The PDK used here is IHP SG13G2 with a modified .lib file: the timing, capacitance and power values were changed, while the .lef, .gds and wire RC files are unchanged. All results below are for the modified .lib, and differ from what the original PDK gives.

<file path="src/rtl/mem_arbiter.sv">
// Single-ported RAM arbiter between instruction fetch and data paths.
// One access is latched at a time, data requests win, and a stalled RAM trips a sticky timeout.
module mem_arbiter #(
  parameter int TIMEOUT_CYCLES = 255
) (
  input  logic        CLK,
  input  logic        nRST,
  input  logic        iREN,
  input  logic [31:0] iaddr,
  output logic        iwait,
  output logic [31:0] iload,
  input  logic        dREN,
  input  logic        dWEN,
  input  logic [31:0] daddr,
  input  logic [31:0] dstore,
  output logic        dwait,
  output logic [31:0] dload,
  input  logic        halt,
  output logic        ramREN,
  output logic        ramWEN,
  output logic [31:0] ramaddr,
  output logic [31:0] ramstore,
  input  logic [31:0] ramload,
  input  logic        ramready,
  output logic        timeout
);

  // state | meaning
  // IDLE  | no access in flight, arbitrating requests
  // IACC  | instruction read in flight
  // DACC  | data read or write in flight
  // ERR   | RAM never answered; held until reset
  typedef enum logic [1:0] {IDLE, IACC, DACC, ERR} state_t;

  localparam logic [9:0] TC_LAST = 10'(TIMEOUT_CYCLES - 1);

  state_t      state;
  logic [9:0]  cnt;
  logic [31:0] iload_q;
  logic [31:0] dload_q;
  logic        i_done;
  logic        d_done;

  assign i_done = (state == IACC) && ramready;
  assign d_done = (state == DACC) && ramready;

  always_ff @(posedge CLK or negedge nRST) begin
    if (!nRST) begin
      state    <= IDLE;
      cnt      <= '0;
      iload_q  <= '0;
      dload_q  <= '0;
      ramREN   <= 1'b0;
      ramWEN   <= 1'b0;
      ramaddr  <= '0;
      ramstore <= '0;
      timeout  <= 1'b0;
    end else begin
      case (state)
        IDLE: begin
          cnt <= '0;
          if (dREN || dWEN) begin
            state    <= DACC;
            ramaddr  <= daddr;
            ramstore <= dstore;
            ramWEN   <= dWEN;
            ramREN   <= !dWEN;
          end else if (iREN && !halt) begin
            state   <= IACC;
            ramaddr <= iaddr;
            ramREN  <= 1'b1;
            ramWEN  <= 1'b0;
          end
        end
        IACC, DACC: begin
          // a ready in the terminal-count cycle still completes the access
          if (ramready) begin
            state  <= IDLE;
            ramREN <= 1'b0;
            ramWEN <= 1'b0;
            if (state == IACC)
              iload_q <= ramload;
            else if (ramREN)
              dload_q <= ramload;
          end else if (cnt == TC_LAST) begin
            state   <= ERR;
            ramREN  <= 1'b0;
            ramWEN  <= 1'b0;
            timeout <= 1'b1;
          end else begin
            cnt <= cnt + 10'd1;
          end
        end
        ERR: begin
          ramREN <= 1'b0;
          ramWEN <= 1'b0;
        end
        default: state <= IDLE;
      endcase
    end
  end

  assign iwait = iREN && !i_done;
  assign dwait = (dREN || dWEN) && !d_done;
  assign iload = i_done ? ramload : iload_q;
  assign dload = (d_done && ramREN) ? ramload : dload_q;

endmodule

</file>
<file path="config.mk">
export PLATFORM = ihp-sg13g2
export DESIGN_NAME = mem_arbiter
export DESIGN_NICKNAME = d
export VERILOG_FILES = /design/src/rtl/mem_arbiter.sv
export SDC_FILE = /design/constraint.sdc
export NUM_CORES = 1
export LEC_CHECK = 0
export BUFFER_PORTS_ARGS = -buffer_cell sg13g2_buf_2
export CAP_MARGIN = 30
export CORE_MARGIN = 20
export CORE_UTILIZATION = 40
export CTS_BUF_LIST = sg13g2_buf_4 sg13g2_buf_8
export DETAILED_ROUTE_END_ITERATION = 8
export GPL_ROUTABILITY_DRIVEN = 0
export GPL_TIMING_DRIVEN = 0
export LIB_FILES = /design/modified/sg13g2_stdcell_typ_1p20V_25C.lib
export PLACE_DENSITY = 0.71
export SETUP_SLACK_MARGIN = 0.02
export SLEW_MARGIN = 0
export SYNTH_ARGS = -nofsm -noshare
export SYNTH_HDL_FRONTEND = slang
export SYNTH_SLANG_ARGS = --single-unit
</file>
<file path="constraint.sdc">
create_clock -name CLK -period 1.65 [get_ports CLK]
set_input_delay 0.2475 -clock CLK [delete_from_list [all_inputs] [get_ports CLK]]
set_output_delay 0.2475 -clock CLK [all_outputs]
set_load 0.005 [all_outputs]
</file>
<file path="ihp-sg13g2_excerpts/config.mk">
# Excerpt of ihp-sg13g2/config.mk
# The design's config.mk overrides what is set with ?=.
export DONT_USE_CELLS += \
sg13g2_lgcp_1 \
sg13g2_sighold \
sg13g2_slgcp_1 \
sg13g2_dfrbp_2
export IO_PLACER_V ?= Metal2
export IO_PLACER_H ?= Metal3
export CORE_MARGIN ?= 17.5
export PLACE_DENSITY ?= 0.65
export MIN_ROUTING_LAYER    ?= Metal2
export MAX_ROUTING_LAYER    ?= Metal5
</file>
<file path="ihp-sg13g2_excerpts/tech.lef">
# Excerpt of ihp-sg13g2/lef/sg13g2_tech.lef
LAYER Metal1
  TYPE ROUTING ;
  DIRECTION HORIZONTAL ;
  PITCH 0.42 ;
  WIDTH 0.16 ;
END Metal1
LAYER Metal2
  TYPE ROUTING ;
  DIRECTION VERTICAL ;
  PITCH 0.48 ;
  WIDTH 0.20 ;
END Metal2
LAYER Metal3
  TYPE ROUTING ;
  DIRECTION HORIZONTAL ;
  PITCH 0.42 ;
  WIDTH 0.20 ;
END Metal3
LAYER Metal4
  TYPE ROUTING ;
  DIRECTION VERTICAL ;
  PITCH 0.48 ;
  WIDTH 0.20 ;
END Metal4
LAYER Metal5
  TYPE ROUTING ;
  DIRECTION HORIZONTAL ;
  PITCH 0.42 ;
  WIDTH 0.20 ;
END Metal5
# Excerpt of ihp-sg13g2/lef/sg13g2_stdcell.lef
SITE CoreSite
  CLASS CORE ;
  SIZE 0.48 BY 3.78 ;
END CoreSite
</file>
<file path="ihp-sg13g2_excerpts/setRC.tcl">
# Excerpt of ihp-sg13g2/setRC.tcl
# Resistance in kohm and capacitance in pF, per um of wire. Final timing uses extracted values instead.
set_layer_rc -layer Metal2 -resistance 2.53519E-03 -capacitance 1.69121E-04
set_layer_rc -layer Metal3 -resistance 1.54329E-03 -capacitance 1.82832E-04
set_layer_rc -layer Metal4 -resistance 6.31424E-04 -capacitance 1.66454E-04
set_layer_rc -layer Metal5 -resistance 6.84051E-04 -capacitance 8.57431E-05
set_wire_rc -signal -resistance 2.07259E-03 -capacitance 1.73072E-04
set_wire_rc -clock -resistance 2.48603E-03 -capacitance 1.44812E-04
</file>
<file path="ihp-sg13g2_excerpts/modified/cells.lib">
/* Modified .lib (not the original IHP SG13G2 values) */
/* An excerpt, not the whole library; the values are the modified ones that the flow read. Cells:
   for some kinds of gate, the type with the most total area after synthesis of run 1. Some cells of
   the worst setup path after layout of run 1 are included. Delay tables are given for some arcs of
   that path, cut to the rows and columns near its slews and loads. Of an arc's conditions, only
   those that set its delay on the path are kept. Further tables are examples, with their first few
   index points only. Everything else is left out. */
/* /design/modified/sg13g2_stdcell_typ_1p20V_25C.lib (modified) */
library (sg13g2_stdcell_typ_1p20V_25C) {
  delay_model : table_lookup;
  capacitive_load_unit (1,pf);
  leakage_power_unit : "1pW";
  time_unit : "1ns";
  voltage_unit : "1V";
  nom_voltage : 1.2;
  power_lut_template (POWER_7x7ds1) {
    variable_1 : input_transition_time;
    variable_2 : total_output_net_capacitance;
  }
  lu_table_template (TIMING_DELAY_7x7ds1) {
    variable_1 : input_net_transition;
    variable_2 : total_output_net_capacitance;
  }
  power_lut_template (passive_POWER_7x1ds1) {
    variable_1 : input_transition_time;
  }
  cell (sg13g2_a21oi_1) {
    area : 9.072;
    cell_leakage_power : 96.1607;
    pin (Y) {
      direction : "output";
      function : "!((A1*A2)+B1)";
      max_capacitance : 0.3;
      timing () {
        related_pin : "A1";
        timing_sense : negative_unate;
        timing_type : combinational;
        cell_rise (TIMING_DELAY_7x7ds1) {
          index_1 ("0.0186, 0.0966");
          index_2 ("0.001, 0.0234, 0.039");
          values ( \
            "0.0717726, 0.273416, 0.411166", \
            "0.111151, 0.323078, 0.461477" \
          );
        }
      }
    }
    pin (A1) {
      direction : "input";
      capacitance : 0.00283308;
    }
    pin (A2) {
      direction : "input";
      capacitance : 0.00286652;
    }
    pin (B1) {
      direction : "input";
      capacitance : 0.00270559;
    }
  }
  cell (sg13g2_and2_1) {
    area : 9.072;
    cell_leakage_power : 133.482;
    pin (X) {
      direction : "output";
      function : "(A*B)";
      max_capacitance : 0.3;
    }
    pin (A) {
      direction : "input";
      capacitance : 0.0022883;
    }
    pin (B) {
      direction : "input";
      capacitance : 0.00228251;
    }
  }
  cell (sg13g2_and3_2) {
    area : 12.7008;
    pin (X) {
      direction : "output";
      function : "(A*B*C)";
      max_capacitance : 0.6;
      timing () {
        related_pin : "A";
        timing_sense : positive_unate;
        timing_type : combinational;
        cell_rise (TIMING_DELAY_7x7ds1) {
          index_1 ("0.0186, 0.0966");
          index_2 ("0.001, 0.0468");
          values ( \
            "0.187139, 0.335067", \
            "0.244966, 0.394008" \
          );
        }
      }
    }
    pin (A) {
      direction : "input";
      capacitance : 0.00229901;
    }
    pin (B) {
      direction : "input";
      capacitance : 0.00227156;
    }
    pin (C) {
      direction : "input";
      capacitance : 0.00227506;
    }
  }
  cell (sg13g2_buf_16) {
    area : 45.36;
    pin (X) {
      direction : "output";
      function : "A";
      max_capacitance : 4.8;
      timing () {
        related_pin : "A";
        timing_sense : positive_unate;
        timing_type : combinational;
        cell_rise (TIMING_DELAY_7x7ds1) {
          index_1 ("0.0186, 0.0966");
          index_2 ("0.001, 0.3744");
          values ( \
            "0.088432, 0.205308", \
            "0.147904, 0.266666" \
          );
        }
      }
    }
    pin (A) {
      direction : "input";
      capacitance : 0.0189254;
    }
  }
  cell (sg13g2_buf_8) {
    area : 23.5872;
    cell_leakage_power : 429.468;
    pin (X) {
      direction : "output";
      function : "A";
      max_capacitance : 2.4;
    }
    pin (A) {
      direction : "input";
      capacitance : 0.00950802;
    }
  }
  cell (sg13g2_dfrbpq_1) {
    area : 48.9888;
    cell_leakage_power : 423.728;
    pin (Q) {
      direction : "output";
      function : "IQ";
      max_capacitance : 0.3;
    }
    pin (CLK) {
      direction : "input";
      capacitance : 0.00274198;
      internal_power () {
        rise_power (passive_POWER_7x1ds1) {
          index_1 ("0.0186, 0.0966, 0.174");
          values ( \
            "0.010384, 0.0100209, 0.0100457" \
          );
        }
      }
    }
    pin (D) {
      direction : "input";
      capacitance : 0.00140542;
    }
    pin (RESET_B) {
      direction : "input";
      capacitance : 0.00503579;
    }
    ff (IQ,IQN) {
      clear : "RESET_B'";
      clocked_on : "CLK";
      next_state : "D";
    }
  }
  cell (sg13g2_dfrbpq_2) {
    area : 50.8032;
    pin (Q) {
      direction : "output";
      function : "IQ";
      max_capacitance : 0.6;
      timing () {
        related_pin : "CLK";
        timing_sense : non_unate;
        timing_type : rising_edge;
        cell_rise (TIMING_DELAY_7x7ds1) {
          index_1 ("0.0186, 0.0966, 0.174");
          index_2 ("0.001, 0.0468, 0.078");
          values ( \
            "0.194276, 0.277524, 0.328053", \
            "0.237832, 0.321071, 0.371561", \
            "0.267629, 0.350849, 0.401292" \
          );
        }
      }
    }
    pin (CLK) {
      direction : "input";
      capacitance : 0.00275127;
    }
    pin (D) {
      direction : "input";
      capacitance : 0.00140905;
    }
    pin (RESET_B) {
      direction : "input";
      capacitance : 0.00507941;
    }
    ff (IQ,IQN) {
      clear : "RESET_B'";
      clocked_on : "CLK";
      next_state : "D";
    }
  }
  cell (sg13g2_inv_1) {
    area : 5.4432;
    cell_leakage_power : 34.0217;
    pin (Y) {
      direction : "output";
      function : "!(A)";
      max_capacitance : 0.3;
      timing () {
        related_pin : "A";
        timing_sense : negative_unate;
        timing_type : combinational;
        cell_rise (TIMING_DELAY_7x7ds1) {
          index_1 ("0.0186, 0.0966, 0.174");
          index_2 ("0.001, 0.0234, 0.039");
          values ( \
            "0.0222099, 0.0916887, 0.138388", \
            "0.0430201, 0.137569, 0.186129", \
            "0.053416, 0.173912, 0.228136" \
          );
        }
      }
    }
    pin (A) {
      direction : "input";
      capacitance : 0.0029248;
    }
  }
  cell (sg13g2_mux2_1) {
    area : 18.144;
    cell_leakage_power : 155.194;
    pin (X) {
      direction : "output";
      function : "(!S*A0)+(S*A1)";
      max_capacitance : 0.3;
      timing () {
        related_pin : "S";
        timing_sense : negative_unate;
        timing_type : combinational;
        when : "(A0 * !A1)";
        cell_fall (TIMING_DELAY_7x7ds1) {
          index_1 ("0.0186, 0.0966, 0.174");
          index_2 ("0.001, 0.0234");
          values ( \
            "0.217613, 0.321354", \
            "0.270027, 0.373655", \
            "0.303428, 0.40687" \
          );
        }
      }
      internal_power () {
        related_pin : "S";
        rise_power (POWER_7x7ds1) {
          index_1 ("0.0186, 0.0966");
          index_2 ("0.001, 0.0234");
          values ( \
            "0.00907677, 0.00945737", \
            "0.00898543, 0.00934673" \
          );
        }
      }
    }
    pin (A0) {
      direction : "input";
      capacitance : 0.00330885;
    }
    pin (A1) {
      direction : "input";
      capacitance : 0.00343269;
    }
    pin (S) {
      direction : "input";
      capacitance : 0.00600987;
    }
  }
  cell (sg13g2_nand2_1) {
    area : 7.2576;
    cell_leakage_power : 58.4968;
    pin (Y) {
      direction : "output";
      function : "!(A*B)";
      max_capacitance : 0.3;
      timing () {
        related_pin : "A";
        timing_sense : negative_unate;
        timing_type : combinational;
        cell_rise (TIMING_DELAY_7x7ds1) {
          index_1 ("0.0186, 0.0966");
          index_2 ("0.001, 0.0234, 0.039");
          values ( \
            "0.025217, 0.0964149, 0.144407", \
            "0.0485132, 0.143759, 0.193463" \
          );
        }
      }
    }
    pin (A) {
      direction : "input";
      capacitance : 0.00256848;
    }
    pin (B) {
      direction : "input";
      capacitance : 0.00265053;
    }
  }
  cell (sg13g2_nor2b_1) {
    area : 9.072;
    cell_leakage_power : 112.022;
    pin (Y) {
      direction : "output";
      function : "!(A+!B_N)";
      max_capacitance : 0.3;
    }
    pin (A) {
      direction : "input";
      capacitance : 0.00257266;
    }
    pin (B_N) {
      direction : "input";
      capacitance : 0.00199402;
    }
  }
  cell (sg13g2_nor2b_2) {
    area : 12.7008;
    pin (Y) {
      direction : "output";
      function : "!(A+!B_N)";
      max_capacitance : 0.6;
      timing () {
        related_pin : "B_N";
        timing_sense : positive_unate;
        timing_type : combinational;
        cell_rise (TIMING_DELAY_7x7ds1) {
          index_1 ("0.0186, 0.0966, 0.174");
          index_2 ("0.001, 0.0468, 0.078");
          values ( \
            "0.102124, 0.278177, 0.394914", \
            "0.151559, 0.327765, 0.444873", \
            "0.184379, 0.361616, 0.478678" \
          );
        }
      }
    }
    pin (A) {
      direction : "input";
      capacitance : 0.00499105;
    }
    pin (B_N) {
      direction : "input";
      capacitance : 0.00235881;
    }
  }
  cell (sg13g2_o21ai_1) {
    area : 9.072;
    cell_leakage_power : 93.7136;
    pin (Y) {
      direction : "output";
      function : "!((A1+A2)*B1)";
      max_capacitance : 0.3;
      timing () {
        related_pin : "A1";
        timing_sense : negative_unate;
        timing_type : combinational;
        cell_rise (TIMING_DELAY_7x7ds1) {
          index_1 ("0.0186, 0.0966");
          index_2 ("0.001, 0.0234");
          values ( \
            "0.117641, 0.393584", \
            "0.167813, 0.450616" \
          );
        }
      }
      internal_power () {
        related_pin : "B1";
        rise_power (POWER_7x7ds1) {
          index_1 ("0.0186, 0.0966");
          index_2 ("0.001, 0.0234, 0.039");
          values ( \
            "0.00131187, 0.00170969, 0.00170378", \
            "0.00119306, 0.00152686, 0.00155704" \
          );
        }
      }
    }
    pin (A1) {
      direction : "input";
      capacitance : 0.00360756;
    }
    pin (A2) {
      direction : "input";
      capacitance : 0.00357444;
    }
    pin (B1) {
      direction : "input";
      capacitance : 0.0034343;
    }
  }
  cell (sg13g2_or2_1) {
    area : 9.072;
    cell_leakage_power : 113.746;
    pin (X) {
      direction : "output";
      function : "(A+B)";
      max_capacitance : 0.3;
      timing () {
        related_pin : "A";
        timing_sense : positive_unate;
        timing_type : combinational;
        cell_rise (TIMING_DELAY_7x7ds1) {
          index_1 ("0.0186, 0.0966");
          index_2 ("0.001, 0.0234");
          values ( \
            "0.054112, 0.117447", \
            "0.0897892, 0.153627" \
          );
        }
      }
    }
    pin (A) {
      direction : "input";
      capacitance : 0.00251812;
    }
    pin (B) {
      direction : "input";
      capacitance : 0.00234306;
    }
  }
  cell (sg13g2_xnor2_1) {
    area : 14.5152;
    cell_leakage_power : 99.3312;
    pin (Y) {
      direction : "output";
      function : "!(A^B)";
      max_capacitance : 0.3;
      timing () {
        related_pin : "A";
        timing_sense : non_unate;
        timing_type : combinational;
        cell_rise (TIMING_DELAY_7x7ds1) {
          index_1 ("0.0186, 0.0966");
          index_2 ("0.001, 0.0234, 0.039");
          values ( \
            "0.0870338, 0.298264, 0.442155", \
            "0.1311, 0.349733, 0.494206" \
          );
        }
      }
    }
    pin (A) {
      direction : "input";
      capacitance : 0.00556557;
    }
    pin (B) {
      direction : "input";
      capacitance : 0.00503743;
    }
  }
}
</file>
The following results are with the modified .lib, not the original.
### Cells and area after synthesis of run 1, for the excerpt's cell types

Instances and area:

| cell | number | total area (µm²) |
|---|---|---|
| dfrbpq_1 | 143 | 7005.4 |
| mux2_1 | 96 | 1741.8 |
| o21ai_1 | 53 | 480.8 |
| a21oi_1 | 40 | 362.9 |
| nor2b_1 | 33 | 299.4 |
| nand2_1 | 40 | 290.3 |
| buf_8 | 10 | 235.9 |
| or2_1 | 4 | 36.3 |
| inv_1 | 6 | 32.7 |
| and2_1 | 3 | 27.2 |
| xnor2_1 | 1 | 14.5 |
| types not in the excerpt (17) | 57 | 604.2 |
| all cells | 486 | 11131.3 |

### Cell delays on the worst setup path of the routed design of run 1

With extracted wires. A load is pins plus wire; the timer also models wire resistance, so a delay can differ from the table's value at that load.

| launch | value |
|---|---|
| path kind | register to output |
| clock arrival at the launching flip-flop | 0.5335 ns |

Arc by arc:

| cell | timing arc | edge in and out | input wire delay (ns) | slew at the input (ns) | load (pF) | arc delay (ns) | arrival at the output (ns) |
|---|---|---|---|---|---|---|---|
| dfrbpq_2 | CLK -> Q | rise -> rise | 0.0000 | 0.0428 | 0.0131 | 0.2297 | 0.7632 |
| nor2b_2 | B_N -> Y | rise -> rise | 0.0001 | 0.0465 | 0.0068 | 0.1422 | 0.9055 |
| and3_2 | A -> X | rise -> rise | 0.0000 | 0.0640 | 0.0165 | 0.2711 | 1.1766 |
| buf_8 | A -> X | rise -> rise | 0.0004 | 0.0971 | 0.0721 | 0.1920 | 1.3690 |
| buf_16 | A -> X | rise -> rise | 0.0018 | 0.0787 | 0.0461 | 0.1483 | 1.5191 |
| buf_16 | A -> X | rise -> rise | 0.0011 | 0.0435 | 0.0692 | 0.1287 | 1.6490 |
| mux2_1 | S -> X | rise -> fall | 0.0003 | 0.0491 | 0.0116 | 0.2869 | 1.9361 |
| buf_2 | A -> X | fall -> fall | 0.0002 | 0.0922 | 0.0142 | 0.1790 | 2.1153 |

| at the end point | value |
|---|---|
| data arrival time | 2.1156 ns |
| required time | 1.4025 ns |
| setup slack | -0.7131 ns |

The following results are with the modified .lib, not the original.
==> flow_summary.toml, run 1 <==
[worst_setup_path]
end_kind = "primary output"
crit_chain = "nor2b_2, and3_2, buf_8, buf_16, buf_16, mux2_1, buf_2"
required_ps = 1400
worstPathArrival_ps = 2120
max_stage_delay_ps = 290
crit_path_start_kind = "flop"
slowest_stage = "mux2_1"
r2r_end = "ramREN"
ff2ff_setup_slack_ps = -140
r2r-start = "state[0]"
crit_start = "state[1]"
r2r_cells = 8
cpMostUsedCell = "buf_16"
crit_type = "flop to primary output"
path_max_fanout = 8
critPathTopFamily = "buffers and inverters"
worstSetupPathDepth = 7
cp_num_buf_inv = 4
endpoint = "dload[6]"

[power_and_ir_drop]
max-vdd-ir-drop_mv = 10.4
cellLeakagePower_nw = 576
power_density_mw_per_mm2 = 735

[sta]
hold_viol_final = 0
setup_ws_ps = -713
setup_viol = 117
min_period_ps = 2360
slew_headroom_pct = 85.0
finalCritPeriodShare_pct = 143
timing.fmax_mhz = 423
worst_pin_slew_ps = 377
rsz0062_at_grt = "yes"
drv_fanout = 1
fin_skew_ps = 7.50
drv_slew = 0

[drt]
routed_via_density = 5.59
vias = 5440
wl_per_cell_um = 31.5
first_pass_iters = 4
drt-total-wl_um = 30700
antenna_left = 0
drcViolationCount = 0
drt_iter0_drc = 321

[floorplan]
die-area_mm2 = 0.0428
initial_utilization_pct = 41.1
core_area_mm2 = 0.0271
ios = 268
fp.dieW_um = 207
rows = 43
die_y_um = 207
tapCellCount = 0

[clock_network]
root_buffer = "buf_8"
cts_tree = "built"
htreeDepth = 5
clockBufferDepth = 3
insertion_delay_ps = 540
numCtsBuffers = 49
clkTransAtPathRegs_ps = 40
cts_sinks = 143

[yosys]
synth.top_cell.area_share_pct = 62.9
syn_nets = 621
syn_avg_cell_area_um2 = 22.9
syn_area_mm2 = 0.0111
syn_inst = 486
ys_warn_count = 1
synth_area_leaders = "dfrbpq_1 63%, mux2_1 16%, o21ai_1 4.3%"
yosysSeqAreaShare_pct = 62.9
synth-seq-cells = 143
dominantRegCellSynth = "dfrbpq_1"
synth_most_common_cell = "dfrbpq_1"
synth_commonest_cells = "143 x dfrbpq_1, 96 x mux2_1, 53 x o21ai_1"
synth.largest_area_cell = "dfrbpq_1"
synth_cell_types = 28

[final_layout]
drive_above_1_share_pct = 40.6
postLayoutCellArea_mm2 = 0.0171
diodes = 0
fin_cells = 974
area_growth_pct = 53.3
fillers = 1282
final_net_count = 1096

[status]
violations = "fanout limit, setup timing"
status = "complete, but fails checks"

[global_routing]
grt_start_max_net_pins = 17
grt_util_all_layers_pct = 9.35
grt_antenna_before_repair = 0
grt_pass1_wl_um = 44400
grt_pass1_vias = 5842
gr-total-overflow = 0

[placement]
portBuffers = 266
hpwlAfterDp_um = 22800
dp.cells = 804
dpl_cell_area_mm2 = 0.0139

[hold_path]
hold_path.class = "input port to flop"

[run]
max_cap_violations = 0
-- cell families (layout without fill, tap and decap cells) --
kind of cell           count (synthesis)  count (layout)  share of synthesized area [%]
XOR/XNOR                               1               1                          0.130
buffers and inverters                 42             530                           4.99
AO/OA/AOI/OAI                         98              98                           8.17
flip-flops                           143             143                           62.9
AND/OR/NAND/NOR                      106             106                           8.13
multiplexers                          96              96                           15.6
-- through the flow --
| stage | utilization, % | setup TNS [ps] | hold WS, ps | setup slack [ps] | power (W) |
|---|---|---|---|---|---|
| 5_1_grt | 63.0 | -58970 | 5.24 | -842 | 0.0132 |
| 3_3_place_gp | 50.0 | -233920 | 348 | -1540 | 0.00944 |
| 6_report | 63.0 | -42540 | 31.7 | -713 | 0.0125 |
| 2_1_floorplan | - | 0 | 338 | 33.0 | 0.00804 |
| 4_1_cts | 62.5 | -59810 | 0.676 | -850 | 0.0125 |
| 3_5_place_dp | 51.4 | -143250 | 355 | -1050 | 0.00958 |
-- placed cells by master, fill, tap and decap left out, types with 2 or more instances in the layout --
master,n
buf_2,277
dfrbpq_1,140
buf_1,104
mux2_1,96
buf_8,78
o21ai_1,53
a21oi_1,35
nand2_1,34
dlygate4sd3_1,33
nor2b_1,32
inv_1,21
buf_16,13
nor2_1,8
a21oi_2,6
nand2_2,6
buf_4,4
or2_1,4
a21o_1,4
and2_1,3
nand3_1,3
dfrbpq_2,3
nand3b_1,2
nor2_2,2
nand4_1,2
nand2b_1,2
and2_2,2
-- registers in the layout, indices dropped and copies added (netlist names) --
name / flops
dload_q: 32
ramstore: 32
cnt: 10
state: 2
timeout: 1
ramaddr: 32
iload_q: 32
ramWEN: 1
ramREN: 1
-- worst register-to-register path, delay by kind of cell, from the launching register on --
family / cells / stage delay (ps)
AO/OA/AOI/OAI: 2 / 380
XOR/XNOR: 1 / 200
buffers and inverters: 3 / 530
flip-flops: 1 / 240
AND/OR/NAND/NOR: 2 / 290
-- metal layers --
metal,routed length (um),global-route usage [%],vias up
Metal5,0,0,-
Metal4,478,0.126,0
Metal3,14000,15.0,94
Metal2,16200,23.2,2581
Metal1,-,-,2765
-- where the power goes --
part           switching (W)  total, W  internal, W
logic                0.00172   0.00341      0.00169
registers           0.000412   0.00666      0.00624
clock network        0.00116   0.00248      0.00132
-- cell type report --
class | instances | area (um2) | area share [%]
buffer | 28 | 659 | 3.86
clock buffer | 49 | 1160 | 6.77
clock inverter | 15 | 81.6 | 0.478
inverter | 6 | 32.7 | 0.191
multi-input combinational | 301 | 3650 | 21.4
sequential | 143 | 7010 | 41.1
timing repair buffer | 432 | 4480 | 26.3
-- how the worst min path moves through the flow --
stage	from	endpoint	slack, ps	cells past startpoint
after floorplan	timeout	timeout	340	2
after global placement	ramaddr[27]	ramaddr[27]	350	2
after detailed placement	ramaddr[4]	ramaddr[4]	350	2
after CTS	dstore[8]	ramstore[8]	0.7	2
after global routing	dstore[24]	ramstore[24]	5	2
final	dstore[1]	ramstore[1]	30	2
-- what timing repair did --
item	CTS	global route
hold buffers	28	5
gates resized for setup	114	15
setup buffers	72	20
endpoints found under the hold margin	28	5
gates cloned	0	0
pin swaps	27	20
setup endpoints to repair	203	206
Note: power is estimated with default switching activity, not from simulation.
==> run 2, diff against run 1 <==
--- a/config.mk
+++ b/config.mk
@@ -17,5 +17,5 @@
 export PLACE_DENSITY = 0.71
 export SETUP_SLACK_MARGIN = 0.02
-export SLEW_MARGIN = 0
+export SLEW_MARGIN = 10
 export SYNTH_ARGS = -nofsm -noshare
 export SYNTH_HDL_FRONTEND = slang
==> constraint.sdc (replaced) <==
create_clock -name CLK -period 1.65 [get_ports CLK]
set_input_delay 0.2475 -clock CLK [delete_from_list [all_inputs] [get_ports CLK]]
set_output_delay 0.2475 -clock CLK [all_outputs]
set_load 0.05 [all_outputs]
The following results are with the modified .lib, not the original.
==> flow_summary.toml, run 2 (synthesized netlist as in run 1, its figures left out) <==
[worst_setup_path]
endpoint = "dload[5]"
ff2ff_setup_slack_ps = -270
r2r-start = "state[1]"
worstPathArrival_ps = 2210
crit_type = "flop to primary output"
crit_path_start_kind = "flop"
r2r_cells = 8
r2r_end = "dload_q[1]"
end_kind = "primary output"
required_ps = 1400
path_max_fanout = 5
crit_start = "state[1]"

[clock_network]
cts_tree = "built"
htreeDepth = 5
cts_sinks = 143
insertion_delay_ps = 560
clockBufferDepth = 3
numCtsBuffers = 49
root_buffer = "buf_8"
clkTransAtPathRegs_ps = 40

[global_routing]
grt_pass1_vias = 5840
grt_antenna_before_repair = 0
grt_pass1_wl_um = 49400
grt_start_max_net_pins = 17
gr-total-overflow = 0
grt_util_all_layers_pct = 10.6

[drt]
wirelength_metal2_um = 20400
wl_metal3_um = 14600
drt_iter0_drc = 475
first_pass_iters = 4
wl_metal4_um = 1490
wl_per_cell_um = 37.1
antenna_left = 0
drt-total-wl_um = 36500
drcViolationCount = 0
routed_via_density = 6.04
vias = 5945

[floorplan]
die-area_mm2 = 0.0428
die_y_um = 207
ios = 268
core_area_mm2 = 0.0271
initial_utilization_pct = 41.1
fp.dieW_um = 207
rows = 43
tapCellCount = 0

[sta]
hold_viol_final = 0
min_period_ps = 2460
timing.fmax_mhz = 407
slew_headroom_pct = 83.2
finalCritPeriodShare_pct = 149
worst_pin_slew_ps = 422
drv_fanout = 1
setup_viol = 159
drv_slew = 0
setup_ws_ps = -808
rsz0062_at_grt = "yes"
fin_skew_ps = 24.7

[final_layout]
final_common_cell = "buf_2"
most-common-layout-cells = "220 x buf_2, 141 x buf_8, 138 x dfrbpq_1, 105 x buf_1, 62 x mux2_2"
postLayoutCellArea_mm2 = 0.0184
final_core_util_pct = 67.9
area_growth_pct = 65.2
drive_above_1_share_pct = 47.5
final_net_count = 1106
diodes = 0

[power_and_ir_drop]
cellLeakagePower_nw = 549
max-vdd-ir-drop_mv = 10.1
finalPower_w = 0.0163
power_density_mw_per_mm2 = 886

[status]
status = "complete, but fails checks"
violations = "fanout limit, setup timing"

[placement]
hpwlAfterDp_um = 23200
portBuffers = 266
dpl_cell_area_mm2 = 0.0140

[hold_path]
hold_path.class = "input port to flop"

[run]
max_cap_violations = 0
[run 2: power breakdown]
group	total [W]	switching, W	internal (W)
combinational	0.00697	0.00445	0.00251
sequential	0.00674	0.000494	0.00624
clock	0.00259	0.00127	0.00132
total	0.0163	0.00621	0.0101
[run 2: area by class of cell]
class | instances | area (um2)
fill | 1121 | 8690
buffer | 27 | 601
clock inverter | 15 | 81.6
clock buffer | 49 | 1160
sequential | 143 | 7010
timing repair buffer | 443 | 5760
inverter | 6 | 32.7
multi-input combinational | 301 | 3740
[run 2: what timing repair did]
| item | CTS | global route |
|---|---|---|
| cloned | 0 | 0 |
| resized for setup | 234 | 48 |
| endpoints found under the hold margin | 21 | 8 |
| pin swaps | 14 | 18 |
| hold buffers | 20 | 8 |
| setup buffers | 58 | 48 |
| endpoints found under the setup margin | 209 | 216 |
[run 2: worst min-delay path by stage]
stage,slack (ps),cells past startpoint,to,from
after floorplan,360,0,cnt[0],nRST
after global placement,350,2,ramaddr[24],ramaddr[24]
after detailed placement,350,2,timeout,timeout
after CTS,1,2,ramstore[25],dstore[25]
after global routing,7,2,ramstore[0],dstore[0]
final,30,2,ramstore[29],dstore[29]
[run 2: metrics by stage]
stage | setup WS [ps] | cells | hold WS, ps | setup TNS, ps
2_1_floorplan | -67.7 | 486 | 360 | -2610
6_report | -808 | 984 | 31.0 | -57240
4_1_cts | -953 | 942 | 0.959 | -85680
5_1_grt | -931 | 984 | 7.50 | -74890
3_3_place_gp | -1520 | 752 | 346 | -235560
3_5_place_dp | -1130 | 805 | 348 | -143890
[run 2: metal layers]
metal | track usage [%] | share of wire, %
Metal5 | 0 | 0.11
Metal4 | 0.357 | 4.1
Metal3 | 14.9 | 40
Metal2 | 28.8 | 56
[run 2: critical path, stage by stage (launching register included)]
cell and delay [ps]:
dfrbpq_2 230, nor2b_2 150, and3_1 270, buf_8 210, buf_16 150, buf_1 130
mux2_2 340, buf_8 190
